[src/rtl/pic10_exec_seq_if.sv]
// Bus between the PIC10 Q-cycle sequencer and the rest of the core.
// master = sequencer side, slave = core/register-file side.
interface pic10_exec_seq_if #(parameter int ADDR_W = 5);
  logic [11:0]       instr_bus;
  logic [7:0]        w_reg_bus;
  logic [7:0]        file_data_bus;
  logic [ADDR_W-1:0] file_addr;
  logic [7:0]        alu_bus;
  logic              load_w_reg;
  logic              load_file_reg;
  logic              instr_fetch;
  logic [1:0]        q_phase;
  logic              status_z;
  logic              status_dc;
  logic              status_c;

  modport master (
    input  instr_bus, w_reg_bus, file_data_bus,
    output file_addr, alu_bus, load_w_reg, load_file_reg, instr_fetch,
           q_phase, status_z, status_dc, status_c
  );

  modport slave (
    output instr_bus, w_reg_bus, file_data_bus,
    input  file_addr, alu_bus, load_w_reg, load_file_reg, instr_fetch,
           q_phase, status_z, status_dc, status_c
  );
endinterface

[src/rtl/pic10_exec_seq.sv]
// PIC10 Q1..Q4 execution sequencer: latches the instruction, fetches the file
// operand, computes the ALU result and STATUS Z/DC/C, and strobes the W/file load.
module pic10_exec_seq #(
  parameter int         ADDR_W     = 5,
  parameter logic [2:0] STATUS_RST = 3'b000
) (
  input  logic              clk,
  input  logic              reset,
  pic10_exec_seq_if.master  bus
);

  typedef enum logic [1:0] {Q1 = 2'd0, Q2 = 2'd1, Q3 = 2'd2, Q4 = 2'd3} phase_t;

  typedef struct packed {
    logic       valid;
    logic       dest_f;
    logic       upd_z;
    logic       upd_c;   // also covers DC: C and DC always change together
    logic [7:0] res;
  } dec_t;

  phase_t     state, nxt;
  logic [11:0] ir;
  logic [7:0]  operand;
  logic [7:0]  alu_q;
  logic [2:0]  flags;      // {z, dc, c}
  logic [2:0]  pend;
  dec_t        dec;

  logic [7:0]  add_b;
  logic        add_cin;
  logic [8:0]  sum;
  logic [4:0]  nib;
  logic [5:0]  op6;
  logic [7:0]  k;
  logic [7:0]  w;

  assign op6 = ir[11:6];
  assign k   = ir[7:0];
  assign w   = bus.w_reg_bus;

  always_ff @(posedge clk or negedge reset) begin
    if (!reset) state <= Q1;
    else        state <= nxt;
  end

  always_comb begin
    nxt = Q1;
    case (state)
      Q1: nxt = Q2;
      Q2: nxt = Q3;
      Q3: nxt = Q4;
      Q4: nxt = Q1;
      default: nxt = Q1;
    endcase
  end

  // One shared adder serves ADDWF, SUBWF (f + ~W + 1), DECF (f + FF) and INCF (f + 0 + 1).
  always_comb begin
    add_b   = 8'h00;
    add_cin = 1'b0;
    case (op6)
      6'b000111: add_b = w;
      6'b000010: begin add_b = ~w; add_cin = 1'b1; end
      6'b000011: add_b = 8'hFF;
      6'b001010: add_cin = 1'b1;
      default: ;
    endcase
  end

  assign sum = {1'b0, operand} + {1'b0, add_b} + {8'b0, add_cin};
  assign nib = {1'b0, operand[3:0]} + {1'b0, add_b[3:0]} + {4'b0, add_cin};

  always_comb begin
    dec = '0;
    casez (ir)
      12'b1100_????_????: begin dec.valid = 1'b1; dec.res = k; end
      12'b1101_????_????: begin dec.valid = 1'b1; dec.upd_z = 1'b1; dec.res = w | k; end
      12'b1110_????_????: begin dec.valid = 1'b1; dec.upd_z = 1'b1; dec.res = w & k; end
      12'b1111_????_????: begin dec.valid = 1'b1; dec.upd_z = 1'b1; dec.res = w ^ k; end
      12'b0000_0100_0000: begin dec.valid = 1'b1; dec.upd_z = 1'b1; dec.res = 8'h00; end
      12'b0001_00??_????: begin dec.valid = 1'b1; dec.upd_z = 1'b1; dec.res = w | operand; end
      12'b0001_01??_????: begin dec.valid = 1'b1; dec.upd_z = 1'b1; dec.res = w & operand; end
      12'b0001_10??_????: begin dec.valid = 1'b1; dec.upd_z = 1'b1; dec.res = w ^ operand; end
      12'b0001_11??_????,
      12'b0000_10??_????: begin
        dec.valid = 1'b1; dec.upd_z = 1'b1; dec.upd_c = 1'b1; dec.res = sum[7:0];
      end
      12'b0000_11??_????,
      12'b0010_10??_????: begin dec.valid = 1'b1; dec.upd_z = 1'b1; dec.res = sum[7:0]; end
      12'b0010_00??_????: begin dec.valid = 1'b1; dec.upd_z = 1'b1; dec.res = operand; end
      12'b0010_01??_????: begin dec.valid = 1'b1; dec.upd_z = 1'b1; dec.res = ~operand; end
      default: ;
    endcase
    // Literal ops and CLRW have no d bit; only file-register ops can target the file.
    dec.dest_f = dec.valid && (ir[11:10] == 2'b00) && (ir != 12'h040) && ir[5];
  end

  always_ff @(posedge clk or negedge reset) begin
    if (!reset) begin
      ir      <= 12'h000;
      operand <= 8'h00;
      alu_q   <= 8'h00;
      pend    <= STATUS_RST;
      flags   <= STATUS_RST;
    end else begin
      case (state)
        Q1: ir      <= bus.instr_bus;
        Q2: operand <= bus.file_data_bus;
        Q3: begin
          alu_q <= dec.res;
          pend  <= {dec.upd_z ? (dec.res == 8'h00) : flags[2],
                    dec.upd_c ? nib[4]             : flags[1],
                    dec.upd_c ? sum[8]             : flags[0]};
        end
        Q4: flags <= pend;
        default: ;
      endcase
    end
  end

  assign bus.q_phase       = state;
  assign bus.file_addr     = ir[ADDR_W-1:0];
  assign bus.alu_bus       = alu_q;
  assign bus.instr_fetch   = (state == Q4);
  assign bus.load_w_reg    = (state == Q4) && dec.valid && !dec.dest_f;
  assign bus.load_file_reg = (state == Q4) && dec.valid &&  dec.dest_f;
  assign bus.status_z      = flags[2];
  assign bus.status_dc     = flags[1];
  assign bus.status_c      = flags[0];

endmodule

[src/flat_wrapper.sv]
// flat-port wrapper written by rule: the top's interface ports become plain ports
module pic10_exec_seq_flat 
#(
  parameter int         ADDR_W     = 5,
  parameter logic [2:0] STATUS_RST = 3'b000
)
  (clk, reset, bus_instr_bus, bus_w_reg_bus, bus_file_data_bus, bus_file_addr, bus_alu_bus, bus_load_w_reg, bus_load_file_reg, bus_instr_fetch, bus_q_phase, bus_status_z, bus_status_dc, bus_status_c);
  pic10_exec_seq_if #(.ADDR_W(ADDR_W)) bus_i ();
  input  logic clk;
  input  logic reset;
  input wire logic [$bits(bus_i.instr_bus)-1:0] bus_instr_bus;
  input wire logic [$bits(bus_i.w_reg_bus)-1:0] bus_w_reg_bus;
  input wire logic [$bits(bus_i.file_data_bus)-1:0] bus_file_data_bus;
  output wire logic [$bits(bus_i.file_addr)-1:0] bus_file_addr;
  output wire logic [$bits(bus_i.alu_bus)-1:0] bus_alu_bus;
  output wire logic [$bits(bus_i.load_w_reg)-1:0] bus_load_w_reg;
  output wire logic [$bits(bus_i.load_file_reg)-1:0] bus_load_file_reg;
  output wire logic [$bits(bus_i.instr_fetch)-1:0] bus_instr_fetch;
  output wire logic [$bits(bus_i.q_phase)-1:0] bus_q_phase;
  output wire logic [$bits(bus_i.status_z)-1:0] bus_status_z;
  output wire logic [$bits(bus_i.status_dc)-1:0] bus_status_dc;
  output wire logic [$bits(bus_i.status_c)-1:0] bus_status_c;
  assign bus_i.instr_bus = bus_instr_bus;
  assign bus_i.w_reg_bus = bus_w_reg_bus;
  assign bus_i.file_data_bus = bus_file_data_bus;
  assign bus_file_addr = bus_i.file_addr;
  assign bus_alu_bus = bus_i.alu_bus;
  assign bus_load_w_reg = bus_i.load_w_reg;
  assign bus_load_file_reg = bus_i.load_file_reg;
  assign bus_instr_fetch = bus_i.instr_fetch;
  assign bus_q_phase = bus_i.q_phase;
  assign bus_status_z = bus_i.status_z;
  assign bus_status_dc = bus_i.status_dc;
  assign bus_status_c = bus_i.status_c;
  pic10_exec_seq #(.ADDR_W(ADDR_W), .STATUS_RST(STATUS_RST)) u_core (.clk(clk), .reset(reset), .bus(bus_i));
endmodule
[config.mk]
export PLATFORM = asap7
export DESIGN_NAME = pic10_exec_seq_flat
export DESIGN_NICKNAME = d
export VERILOG_FILES = /design/src/rtl/pic10_exec_seq_if.sv /design/src/rtl/pic10_exec_seq.sv /design/src/flat_wrapper.sv
export SDC_FILE = /design/constraint.sdc
export NUM_CORES = 1
export LEC_CHECK = 0
export BUFFER_PORTS_ARGS = -buffer_cell BUFx3_ASAP7_75t_R
export CORE_ASPECT_RATIO = 0.5
export CORE_UTILIZATION = 60
export CORNER = BC
export CTS_BUF_LIST = BUFx4_ASAP7_75t_R BUFx8_ASAP7_75t_R
export DETAILED_ROUTE_END_ITERATION = 10
export PLACE_DENSITY_LB_ADDON = 0.2
export SLEW_MARGIN = 20
export SYNTH_ARGS = -nofsm -noshare
export SYNTH_HDL_FRONTEND = slang
export SYNTH_SLANG_ARGS = --single-unit
[constraint.sdc]
# times in ps, capacitances in fF
create_clock -name clk -period 424 [get_ports clk]
set_input_delay 42.4 -clock clk [delete_from_list [all_inputs] [get_ports clk]]
set_output_delay 42.4 -clock clk [all_outputs]
set_load 0.5 [all_outputs]
==> results of run 1 <==
==> placed cells by master (no fill, tap or decap), types with 2 or more instances in the layout <==
master / count
AND2x2: 9
AND3x1: 24
AND4x1: 8
AND5x1: 6
AO21x1: 49
AO221x1: 13
AOI21x1: 14
AOI221x1: 3
AOI22x1: 6
BUFx3: 55
BUFx4: 7
DFFASRHQNx1: 36
FAx1: 2
INVx1: 33
INVx2: 2
MAJx2: 6
NAND2x1: 23
NOR2x1: 25
NOR3x1: 2
OA211x2: 6
OA21x2: 19
OAI21x1: 4
OR2x2: 7
OR3x1: 7
OR4x1: 3
OR5x1: 2
TIEHIx1: 36
XNOR2x1: 2
XNOR2x2: 10
XOR2x2: 4
==> Yosys cell counts (3+ instances only) <==
| master | instances | area share [%] |
|---|---|---|
| NAND2x1 | 23 | 4.3 |
| AO221x1 | 13 | 4.1 |
| AND3x1 | 24 | 4.5 |
| OR4x1 | 3 | 0.66 |
| AOI221x1 | 3 | 1.3 |
| OA211x2 | 6 | 1.5 |
| MAJx2 | 6 | 1.7 |
| XNOR2x2 | 10 | 3.4 |
| OAI21x1 | 4 | 1.0 |
| AND4x1 | 8 | 1.8 |
| AOI21x1 | 14 | 3.5 |
| DFFASRHQNx1 | 36 | 29 |
| BUFx3 | 3 | 0.56 |
| AOI22x1 | 6 | 1.9 |
| AND5x1 | 6 | 1.5 |
| OR2x2 | 7 | 1.3 |
| OR3x1 | 7 | 1.3 |
| BUFx6f | 10 | 3.1 |
| NOR2x1 | 25 | 4.7 |
| XOR2x2 | 4 | 1.4 |
| BUFx2 | 12 | 1.9 |
| AND2x2 | 9 | 1.7 |
| OA21x2 | 19 | 4.2 |
| AO21x1 | 49 | 9.2 |
| INVx1 | 33 | 3.1 |
==> per-stage QoR <==
| stage | setup slack (ps) | utilization [%] | power, W | cell area (sq um) |
|---|---|---|---|---|
| 2_1_floorplan | 62.1 | - | 0.000192 | 48.1 |
| 3_3_place_gp | 50.0 | 69.8 | 0.000214 | 51.5 |
| 3_5_place_dp | 41.5 | 69.8 | 0.000215 | 51.5 |
| 4_1_cts | 38.4 | 71.0 | 0.000306 | 52.4 |
| 5_1_grt | 28.5 | 71.0 | 0.000315 | 52.4 |
| 6_report | 34.6 | 71.0 | 0.000306 | 52.4 |
==> registers in the layout, summed over array words and instances (netlist names) <==
register	cells
u_core.bus.alu_bus	8
u_core.ir	12
u_core.pend	3
u_core.bus.q_phase	2
u_core.flags	3
u_core.operand	8
==> layout make-up <==
type                            count  area [sq um]  area share, %
Clock buffer                        8         0.889           1.70
Inverter                           36          1.63           3.12
Multi-Input combinational cell    265          28.5           54.5
Sequential cell                    36          13.6           26.1
Tap cell                           44          1.28           2.45
Tie cell                           36          1.57           3.01
Timing Repair Buffer               55          4.81           9.19
==> worst max-delay path, delay by kind of cell, from the launching register on <==
kind | cells | cell delay, ps
fa+ha+maj | 2 | 43
flops | 1 | 62
buf+inv | 2 | 47
simple gates | 5 | 121
xor+xnor | 1 | 26
compound gates | 4 | 75
==> cells by family after synthesis <==
family          share of synthesized area (%)
flops                                    29.3
buf+inv                                  9.33
fa+ha+maj                                2.57
other cells                            0.0939
xor+xnor                                 5.57
simple gates                             24.5
compound gates                           28.6
==> worst paths after layout <==
check | start | end | slack (ps) | cells after the start
max in group asynchronous | reset | u_core.ir[9] | 395 | 1
min in group clk | bus_file_data_bus[0] | u_core.operand[0] | 11 | 2
worst max-delay path | u_core.ir[7] | u_core.pend[2] | 35 | 14
worst min register to register | u_core.bus.alu_bus[7] | u_core.bus.alu_bus[7] | 40 | 1
worst min-delay path | reset | u_core.flags[0] | 9 | 1
worst max register to register | u_core.ir[7] | u_core.pend[2] | 35 | 14
==> metal layers <==
metal / global-route usage [%] / part of all wire [%] / vias up
M7: 0 / 0 / -
M6: 0 / 0 / 0
M5: 3.03 / 2.8 / 0
M4: 4.27 / 17 / 31
M3: 20.3 / 44 / 312
M2: 26.6 / 36 / 2005
M1: - / - / 1388
==> power groups by stage <==
| stage | Combinational (W) | Sequential [W] | Clock [W] |
|---|---|---|---|
| after floorplan | 0.0000730 | 0.000119 | 0 |
| after global placement | 0.0000922 | 0.000122 | 0 |
| after detailed placement | 0.0000933 | 0.000122 | 0 |
| after CTS | 0.0000935 | 0.000120 | 0.0000926 |
| after global routing | 0.0000979 | 0.000121 | 0.0000965 |
| final | 0.0000939 | 0.000120 | 0.0000919 |
==> metrics.sh, run 1 <==
WORST-ENDPOINT-ARRIVAL_PS=418
CLOCK_TREE.HTREE_LEVEL_COUNT=2
FINAL.FILL_COUNT=419
GPL.FINAL_WEIGHTED_CONGESTION=0.619
SYNTH-SEQ-AREA-SHARE_PCT=29.3
M3_WIRELENGTH_UM=462
POSTSYNTH.TOPFLOPCELL='DFFASRHQNx1'
FULL_DIE_AREA_SQ_UM=119
HOLDBUFCOUNTCTS=0
FRACTION_OF_POWER_CONSUMED_BY_THE_CLOCK_NETWORK_PCT=30.1
SWITCHING_SHARE_PCT=32.1
POST_CTS_RESIZE_COUNT=0
SORT_OF_ELEMENT_AT_THE_END_OF_THE_CRITICAL_PATH='flop'
VIAS_PER_CELL=7.78
ANT_NETS=0
SLEW_VIOLATIONS=0
OVERALL_ROUTING_RESOURCE_USAGE_PCT=11.0
GRT_PASS1_VIAS=3343
CRIT_PATH_TOP_DELAY_CELL='DFFASRHQNx1'
NUM_VIAS=3736
POWER_FRAC_COMB_PCT=30.7
POWER.DENSITY_CELL_AREA_nW_PER_UM2=5840
POST_ROUTE_CELLS_DRIVE_ABOVE_1_SHARE_PCT=31.0
HORIZONTAL_EXTENT_OF_THE_DIE_UM=14.5
MAXIMUM_NUMBER_OF_BUFFERS_FROM_CLOCK_ROOT_TO_SINK=2
POSTCTSSETUPBUFFERS=0
DRT_DRC_VIOLATIONS_LEFT=0
NUMPLACEDINSTANCES=472
INSERTEDDIODECOUNT=0
HOLD_PATH_CLASS='in2async'
DRT_WL_TOTAL_MM=1.05
AREAGROWTHSYNTHTOFINISH_PCT=12.5
TRITONCTS='done'
TIMING.FINAL.SETUP_VIOLATIONS=0
SEQUENTIALPOWERSHARE_PCT=39.2
DRV_CAP=0
GRT_FIRST_PASS_WIRELENGTH_MM=1.66
SYNTH-ASYNC-RESET-RATIO_PCT=100
FIRSTDRTPASSITERS=4
CTS.SINK_COUNT=36
DPL.HPWL_UM=828
FIN_SKEW_PS=2.51
TIMING.CRITICAL_PATH.FANOUT_MAX=10
FINAL_HOLD_VIOL_COUNT=0
SUM_OF_ROUTED_WIRE_SEGMENTS_ON_M2_UM=378
DRT_FIRST_ITER_VIOLATIONS=90
FP.COREAREA_SQ_UM=73.8
FIN_SETUP_TNS_PS=0
CLKLATENCYLATEPIN_PS=42
IO_BUFFERS=50
DIEHEIGHT_UM=8.23
WHS_PS=8.58
STATUS='finished clean'
TIMING.CRITICAL_PATH.REQUIRED_PS=452
GRT_SETUP_UNREPAIRED='no'
FINALNETCOUNT=467
POST-ROUTE-MIN-PERIOD_PS=389
START_UTIL_PCT=63.1
NETSWITCHINGPOWER_W=0.0000981
FLOORPLAN.ROWS=22
GRT_START_MAX_NET_PINS=37
CPPEAKSTAGEDELAY_PS=62
WORSTMARGINPINSLEW_PS=112
SYNTH.LIB_CELLS_USED.DISTINCT=44
CP_CELL_INSTANCES='INVx2 -> AND3x2 -> AO32x1 -> FAx1 -> INVx1 -> FAx1 -> OR2x2 -> NAND2x1 -> XNOR2x2 -> AOI22x1 -> AND4x1 -> AND4x1 -> OA211x2 -> AO31x2'
FINAL.PERIOD_UTILIZATION_PCT=91.8
WL_PER_CELL_UM=2.18
SYN_AVG_CELL_AREA_SQ_UM=0.128
NUMBER_OF_WARNING_MESSAGES_IN_THE_YOSYS_LOG=1
WORST_SETUP_HOLD_PATH_CLK_SLEW_PS=16
CLOCK-ROOT-BUFFER='BUFx4'
SLEW-LIMIT-HEADROOM_PCT=64.9
M4WIRELENGTH_UM=175
DESIGN_INTERNAL_POWER_W=0.000207
MAX_CLOCK_FREQ_MHz=2570
SYNTHESIS.INSTANCES=364
YOSYS_REGISTER_BITS=36
GLOBALROUTE.TOTALOVERFLOW=0
P_LEAK_nW=30.6
SYNTH.CELL_AREA_SQ_UM=46.6
CP-START-KIND='flop'
CRITICAL_PATH_CLASS='reg2reg'
PEAK_SUPPLY_DROP_mV=2.63
INSTANCES_NO_FILL=480
IO_PINS=51
TRITONCTS.NUM_BUFFERS=5
Power figures use the tool's default switching activity.
==> inputs of run 2 (changes only) <==
- CORE_UTILIZATION: 60 -> 47
==> run 2 against run 1 <==
Count of clock-buffer cells in the layout decreased by 2. Cell count grew 1.3%. Worst setup slack gained 0.40 ps. Clock power fell by 8.2%. Global-route usage decreased by 1.8 points. Utilization shrank 16 points. Critical path depth unchanged. Non-clock buffer count unchanged. Final area grew 0.17%. Die area grew 22%. Fmax increased by 0.10%. Wire length is 2.2% higher. Critical endpoint unchanged.
==> metrics.sh, run 2 (synthesis results as in run 1) <==
STATUS='finished clean'
GPL.FINAL_WEIGHTED_CONGESTION=0.621
POSTCTSSETUPBUFFERS=0
FINAL.PERIOD_UTILIZATION_PCT=91.7
POWER.DENSITY_CELL_AREA_nW_PER_UM2=5680
POST_CTS_RESIZE_COUNT=0
WORST-ENDPOINT-ARRIVAL_PS=418
FIN_SETUP_TNS_PS=0
WORST_SETUP_HOLD_PATH_CLK_SLEW_PS=18
FINAL_HOLD_VIOL_COUNT=0
CLOCK-ROOT-BUFFER='BUFx4'
GRT_PASS1_VIAS=3345
TIMING.CRITICAL_PATH.REQUIRED_PS=453
AREAGROWTHSYNTHTOFINISH_PCT=12.6
GLOBALROUTE.TOTALOVERFLOW=0
INSERTEDDIODECOUNT=0
PEAK_SUPPLY_DROP_mV=1.59
POST-ROUTE-MIN-PERIOD_PS=389
IO_PINS=51
GRT_SETUP_UNREPAIRED='no'
MAXIMUM_NUMBER_OF_BUFFERS_FROM_CLOCK_ROOT_TO_SINK=2
CRITICAL_PATH_CLASS='reg2reg'
FIRSTDRTPASSITERS=4
OVERALL_ROUTING_RESOURCE_USAGE_PCT=9.21
DPL.HPWL_UM=847
TRITONCTS='done'
IO_BUFFERS=50
CLKLATENCYLATEPIN_PS=43
FINAL_CELL_MIX='BUFx3 (55), AO21x1 (49), DFFASRHQNx1 (36), TIEHIx1 (36), INVx1 (33)'
WORSTMARGINPINSLEW_PS=112
TIMING.CRITICAL_PATH.FANOUT_MAX=10
NUM_VIAS=3783
TRITONCTS.NUM_BUFFERS=5
FP.COREAREA_SQ_UM=94.8
DIEHEIGHT_UM=9.04
DESIGN_AREA_SQ_UM=52.5
LARGEST_REGISTER_FFS=12
POST_ROUTE_CELLS_DRIVE_ABOVE_1_SHARE_PCT=31.0
GRT_START_MAX_NET_PINS=37
CTS.SINK_COUNT=36
WL_PER_CELL_UM=2.20
REG2REG_SETUP_SLACK_PS=35
FINAL.FILL_COUNT=533
SORT_OF_ELEMENT_AT_THE_END_OF_THE_CRITICAL_PATH='flop'
SLEW_VIOLATIONS=0
P_LEAK_nW=30.5
GRT_FIRST_PASS_WIRELENGTH_MM=1.66
HOLD_PATH_CLASS='in2async'
FULL_DIE_AREA_SQ_UM=145
LARGEST-REGISTER='u_core.ir'
VIAS_PER_CELL=7.78
DRT_DRC_VIOLATIONS_LEFT=0
ANT_NETS=0
DRT_FIRST_ITER_VIOLATIONS=77
PLACEDINSTANCEAREA_SQ_UM=51.7
DRT_WL_TOTAL_MM=1.07
HORIZONTAL_EXTENT_OF_THE_DIE_UM=16.1
HOLDBUFCOUNTCTS=0
TIMING.REG2REG.WORST_PATH_DEPTH=14
TIMING.FINAL.SETUP_VIOLATIONS=0
MOSTFREQUENTLAYOUTCELL='BUFx3'
DRV_CAP=0
CP-START-KIND='flop'
START_UTIL_PCT=49.1
SLEW-LIMIT-HEADROOM_PCT=65.1
CLOCK_TREE.HTREE_LEVEL_COUNT=2
FINALNETCOUNT=467
FLOORPLAN.ROWS=25
FIN_SKEW_PS=2.82
MAX_CLOCK_FREQ_MHz=2570
-- run 2: cell count changes in the layout (fill, tap and decap cells not counted) --
| cell | before | now |
|---|---|---|
| BUFx4 | 7 | 5 |
| INVx2 | 2 | 4 |
-- run 2: worst max-delay path, stage by stage, from the launching register on --
cell	delay, ps
DFFASRHQNx1	62
INVx2	27
AND3x2	34
AO32x1	25
FAx1	20
INVx1	20
FAx1	22
OR2x2	27
NAND2x1	12
XNOR2x2	26
AOI22x1	13
AND4x1	25
AND4x1	22
OA211x2	21
AO31x2	15
-- run 2: metrics by stage --
step | setup WS [ps] | cells | hold slack (ps) | total power [W] | util (%)
after CTS | 40.6 | 486 | 7.87 | 0.000299 | 55.4
final | 35.0 | 486 | 5.61 | 0.000298 | 55.4
after global placement | 50.2 | 478 | 39.5 | 0.000215 | 54.5
after global routing | 27.1 | 486 | 5.46 | 0.000308 | 55.4
after detailed placement | 43.9 | 478 | 39.9 | 0.000216 | 54.5
after floorplan | 62.1 | 399 | 25.5 | 0.000192 | -
-- run 2: final timing paths --
kind	startpoint	to
worst max-delay path	u_core.ir[7]	u_core.pend[2]
worst min-delay path	reset	u_core.ir[2]
worst max register to register	u_core.ir[7]	u_core.pend[2]
worst min register to register	u_core.bus.alu_bus[7]	u_core.bus.alu_bus[7]
max in group asynchronous	reset	u_core.bus.alu_bus[6]
min in group clk	bus_instr_bus[10]	u_core.ir[10]
-- run 2: layer usage --
metal	global-route usage, %	routed length, um
M7	0	0
M6	0	0
M5	2.26	27
M4	3.17	157
M3	16.5	469
M2	22.8	414
-- run 2: cell type report --
type / count / area [sq um] / area share (%)
well taps: 50 / 1.46 / 2.78
clock buffers: 6 / 0.685 / 1.31
tie cells: 36 / 1.57 / 3.00
inverters: 36 / 1.63 / 3.11
multi-input cells: 265 / 28.5 / 54.4
repair buffers: 55 / 4.81 / 9.17
flip-flops and latches: 36 / 13.6 / 26.0
clock inverters: 2 / 0.117 / 0.222
-- run 2: report_power, final --
group           total, W  internal, W  switching [W]  leakage (nW)
Combinational  0.0000940    0.0000479      0.0000460          25.8
Sequential      0.000120     0.000110      0.0000101          4.16
Clock          0.0000844    0.0000403      0.0000441         0.598
==> inputs of run 3 (changes only) <==
--- a/config.mk
+++ b/config.mk
@@ -8,2 +8,3 @@
 export BUFFER_PORTS_ARGS = -buffer_cell BUFx3_ASAP7_75t_R
+export CAP_MARGIN = 0
 export CORE_ASPECT_RATIO = 0.5
@@ -13,2 +14,3 @@
 export DETAILED_ROUTE_END_ITERATION = 10
+export HOLD_SLACK_MARGIN = 15.0
 export PLACE_DENSITY_LB_ADDON = 0.2
--- a/constraint.sdc
+++ b/constraint.sdc
@@ -4,2 +4,2 @@
 set_output_delay 42.4 -clock clk [all_outputs]
-set_load 0.5 [all_outputs]
+set_load 10 [all_outputs]
==> run 3 against run 2 <==
Worst hold slack better by 12 ps. Clock power about the same. Total power is 7.9% higher. Worst setup slack improved by 1.3 ps. Fmax is 0.34% higher. Clock skew fell by 0.14 ps. Via count up 1.2%. Critical path depth did not move. Register-to-register slack hardly changed. Cell count increased by 2.3%. Utilization increased by 0.85 points. Largest cell class unchanged. Highest routed layer unchanged.
==> metrics.sh, run 3 (synthesis results as in run 1) <==
DRV_CAP=0
TIMING.REG2REG.WORST_PATH_DEPTH=14
FINAL_HOLD_VIOL_COUNT=0
ANT_NETS=0
DRT_FIRST_ITER_VIOLATIONS=88
SLEW-LIMIT-HEADROOM_PCT=64.7
DP_SLACK_PS=43.9
INSTANCES_NO_FILL=497
WORST_SETUP_HOLD_PATH_CLK_SLEW_PS=18
LARGEST_REGISTER_FFS=12
POSTCTSSETUPBUFFERS=0
HORIZONTAL_EXTENT_OF_THE_DIE_UM=16.1
P_LEAK_nW=31.0
FINALNETCOUNT=478
FINAL.PERIOD_UTILIZATION_PCT=91.4
FIRSTDRTPASSITERS=4
IO_PINS=51
STATUS='finished clean'
GRT_PASS1_VIAS=3433
FULL_DIE_AREA_SQ_UM=145
POST_CTS_RESIZE_COUNT=0
WORST-PATH-STAGES=14
SETUP.WORST_PATH.START='u_core.ir[7]'
FLOORPLAN.ROWS=25
DIEHEIGHT_UM=9.04
DPL.HPWL_UM=847
WORSTMARGINPINSLEW_PS=113
MOSTFREQUENTLAYOUTCELL='BUFx3'
TIMING.CRITICAL_PATH.REQUIRED_PS=453
FP.COREAREA_SQ_UM=94.8
SLEW_VIOLATIONS=0
MAX_CLOCK_FREQ_MHz=2580
WL_PER_CELL_UM=2.16
R2R-START='u_core.ir[7]'
START_UTIL_PCT=49.1
CLKLATENCYLATEPIN_PS=43
POWER.DENSITY_CELL_AREA_nW_PER_UM2=6040
HOLD_PATH_CLASS='in2async'
CP_CELL_INSTANCES='INVx2 -> AND3x2 -> AO32x1 -> FAx1 -> INVx1 -> FAx1 -> OR2x2 -> NAND2x1 -> XNOR2x2 -> AOI22x1 -> AND4x1 -> AND4x1 -> OA211x2 -> AO31x2'
PEAK_SUPPLY_DROP_mV=1.65
INSERTEDDIODECOUNT=0
GRT_FIRST_PASS_WIRELENGTH_MM=1.68
WORST-ENDPOINT-ARRIVAL_PS=417
TRITONCTS='done'
WORST_R2R_ENDPOINT='u_core.pend[2]'
GRT_START_MAX_NET_PINS=37
TIMING.CRITICAL_PATH.FANOUT_MAX=10
DRT_DRC_VIOLATIONS_LEFT=0
GPL.FINAL_WEIGHTED_CONGESTION=0.621
TIMING.FINAL.SETUP_VIOLATIONS=0
CPPEAKSTAGEDELAY_PS=62
CRITICAL_PATH_BUF_INV_COUNT=2
FINAL.FILL_COUNT=538
NUM_VIAS=3827
NUMPLACEDINSTANCES=478
POST-ROUTE-MIN-PERIOD_PS=388
OVERALL_ROUTING_RESOURCE_USAGE_PCT=9.28
CLOCK_TREE.HTREE_LEVEL_COUNT=2
MAXIMUM_NUMBER_OF_BUFFERS_FROM_CLOCK_ROOT_TO_SINK=2
CRIT_PATH_TOP_DELAY_CELL='DFFASRHQNx1'
POST_ROUTE_CELLS_DRIVE_ABOVE_1_SHARE_PCT=32.7
TRITONCTS.NUM_BUFFERS=5
SORT_OF_ELEMENT_AT_THE_END_OF_THE_CRITICAL_PATH='flop'
CP-START-KIND='flop'
DRT_WL_TOTAL_MM=1.07
FIN_SETUP_TNS_PS=0
CRITICAL_PATH.TOP_DELAY_FAMILY='simple AND/OR/NAND/NOR gates'
IO_BUFFERS=50
CTS.SINK_COUNT=36
AREAGROWTHSYNTHTOFINISH_PCT=14.4
CRIT_PATH_END='u_core.pend[2]'
FINALWORSTSETUPSLACK_PS=36.3
GRT_SETUP_UNREPAIRED='no'
VIAS_PER_CELL=7.70
FIN_SKEW_PS=2.69
LARGEST-REGISTER='u_core.ir'
CRITICAL_PATH_CLASS='reg2reg'
FINAL_CELL_MIX='BUFx3 (55), AO21x1 (49), DFFASRHQNx1 (36), TIEHIx1 (36), INVx1 (33)'
REG2REG_SETUP_SLACK_PS=36
CLOCK-ROOT-BUFFER='BUFx4'
GLOBALROUTE.TOTALOVERFLOW=0
## run 3: cell count changes in the layout (fill, tap and decap cells not counted), sizes merged
cell,previous run,this run
BUF,61,72
## run 3: routing by layer
layer	GRT usage, %	vias up	wire length, um
M6	0	0	0
M5	2.38	0	29
M7	0	-	0
M1	-	1411	-
M2	22.7	2054	414
M4	3.22	31	158
M3	16.8	331	472
## run 3: area by class of cell
| cell class | count | area (sq um) | share of cell area [%] |
|---|---|---|---|
| clock inverters | 2 | 0.117 | 0.219 |
| multi-input cells | 265 | 28.5 | 53.6 |
| tie cells | 36 | 1.57 | 2.96 |
| inverters | 36 | 1.63 | 3.07 |
| repair buffers | 66 | 5.61 | 10.5 |
| flip-flops and latches | 36 | 13.6 | 25.6 |
| clock buffers | 6 | 0.685 | 1.29 |
| well taps | 50 | 1.46 | 2.74 |
## run 3: power breakdown
| part | switching, W | total (W) | internal [W] |
|---|---|---|---|
| Clock | 0.0000444 | 0.0000847 | 0.0000403 |
| Sequential | 0.0000101 | 0.000120 | 0.000110 |
| Combinational | 0.0000672 | 0.000117 | 0.0000501 |
## run 3: repair_timing
action / CTS / global route
endpoints found under the hold margin: 46 / 0
hold buffers: 11 / 0
endpoints found under the setup margin: 0 / 0
## run 3: worst min-delay path by stage
stage,startpoint,to,slack (ps),cells past startpoint
floorplan,reset,u_core.bus.alu_bus[0],25,0
global placement,u_core.bus.alu_bus[7],u_core.bus.alu_bus[7],39,1
detailed placement,u_core.bus.alu_bus[7],u_core.bus.alu_bus[7],40,1
CTS,bus_instr_bus[3],u_core.ir[3],18,3
global route,bus_instr_bus[3],u_core.ir[3],17,3
finish,reset,u_core.ir[2],17,2
## run 3: per-stage QoR
stage	hold slack, ps	util, %	power (W)	cell area [sq um]
after floorplan	25.5	-	0.000213	48.1
after global placement	39.5	54.5	0.000236	51.7
after detailed placement	39.9	54.5	0.000237	51.7
after CTS	18.4	56.2	0.000322	53.3
after global routing	17.2	56.2	0.000331	53.3
final	17.2	56.2	0.000322	53.3
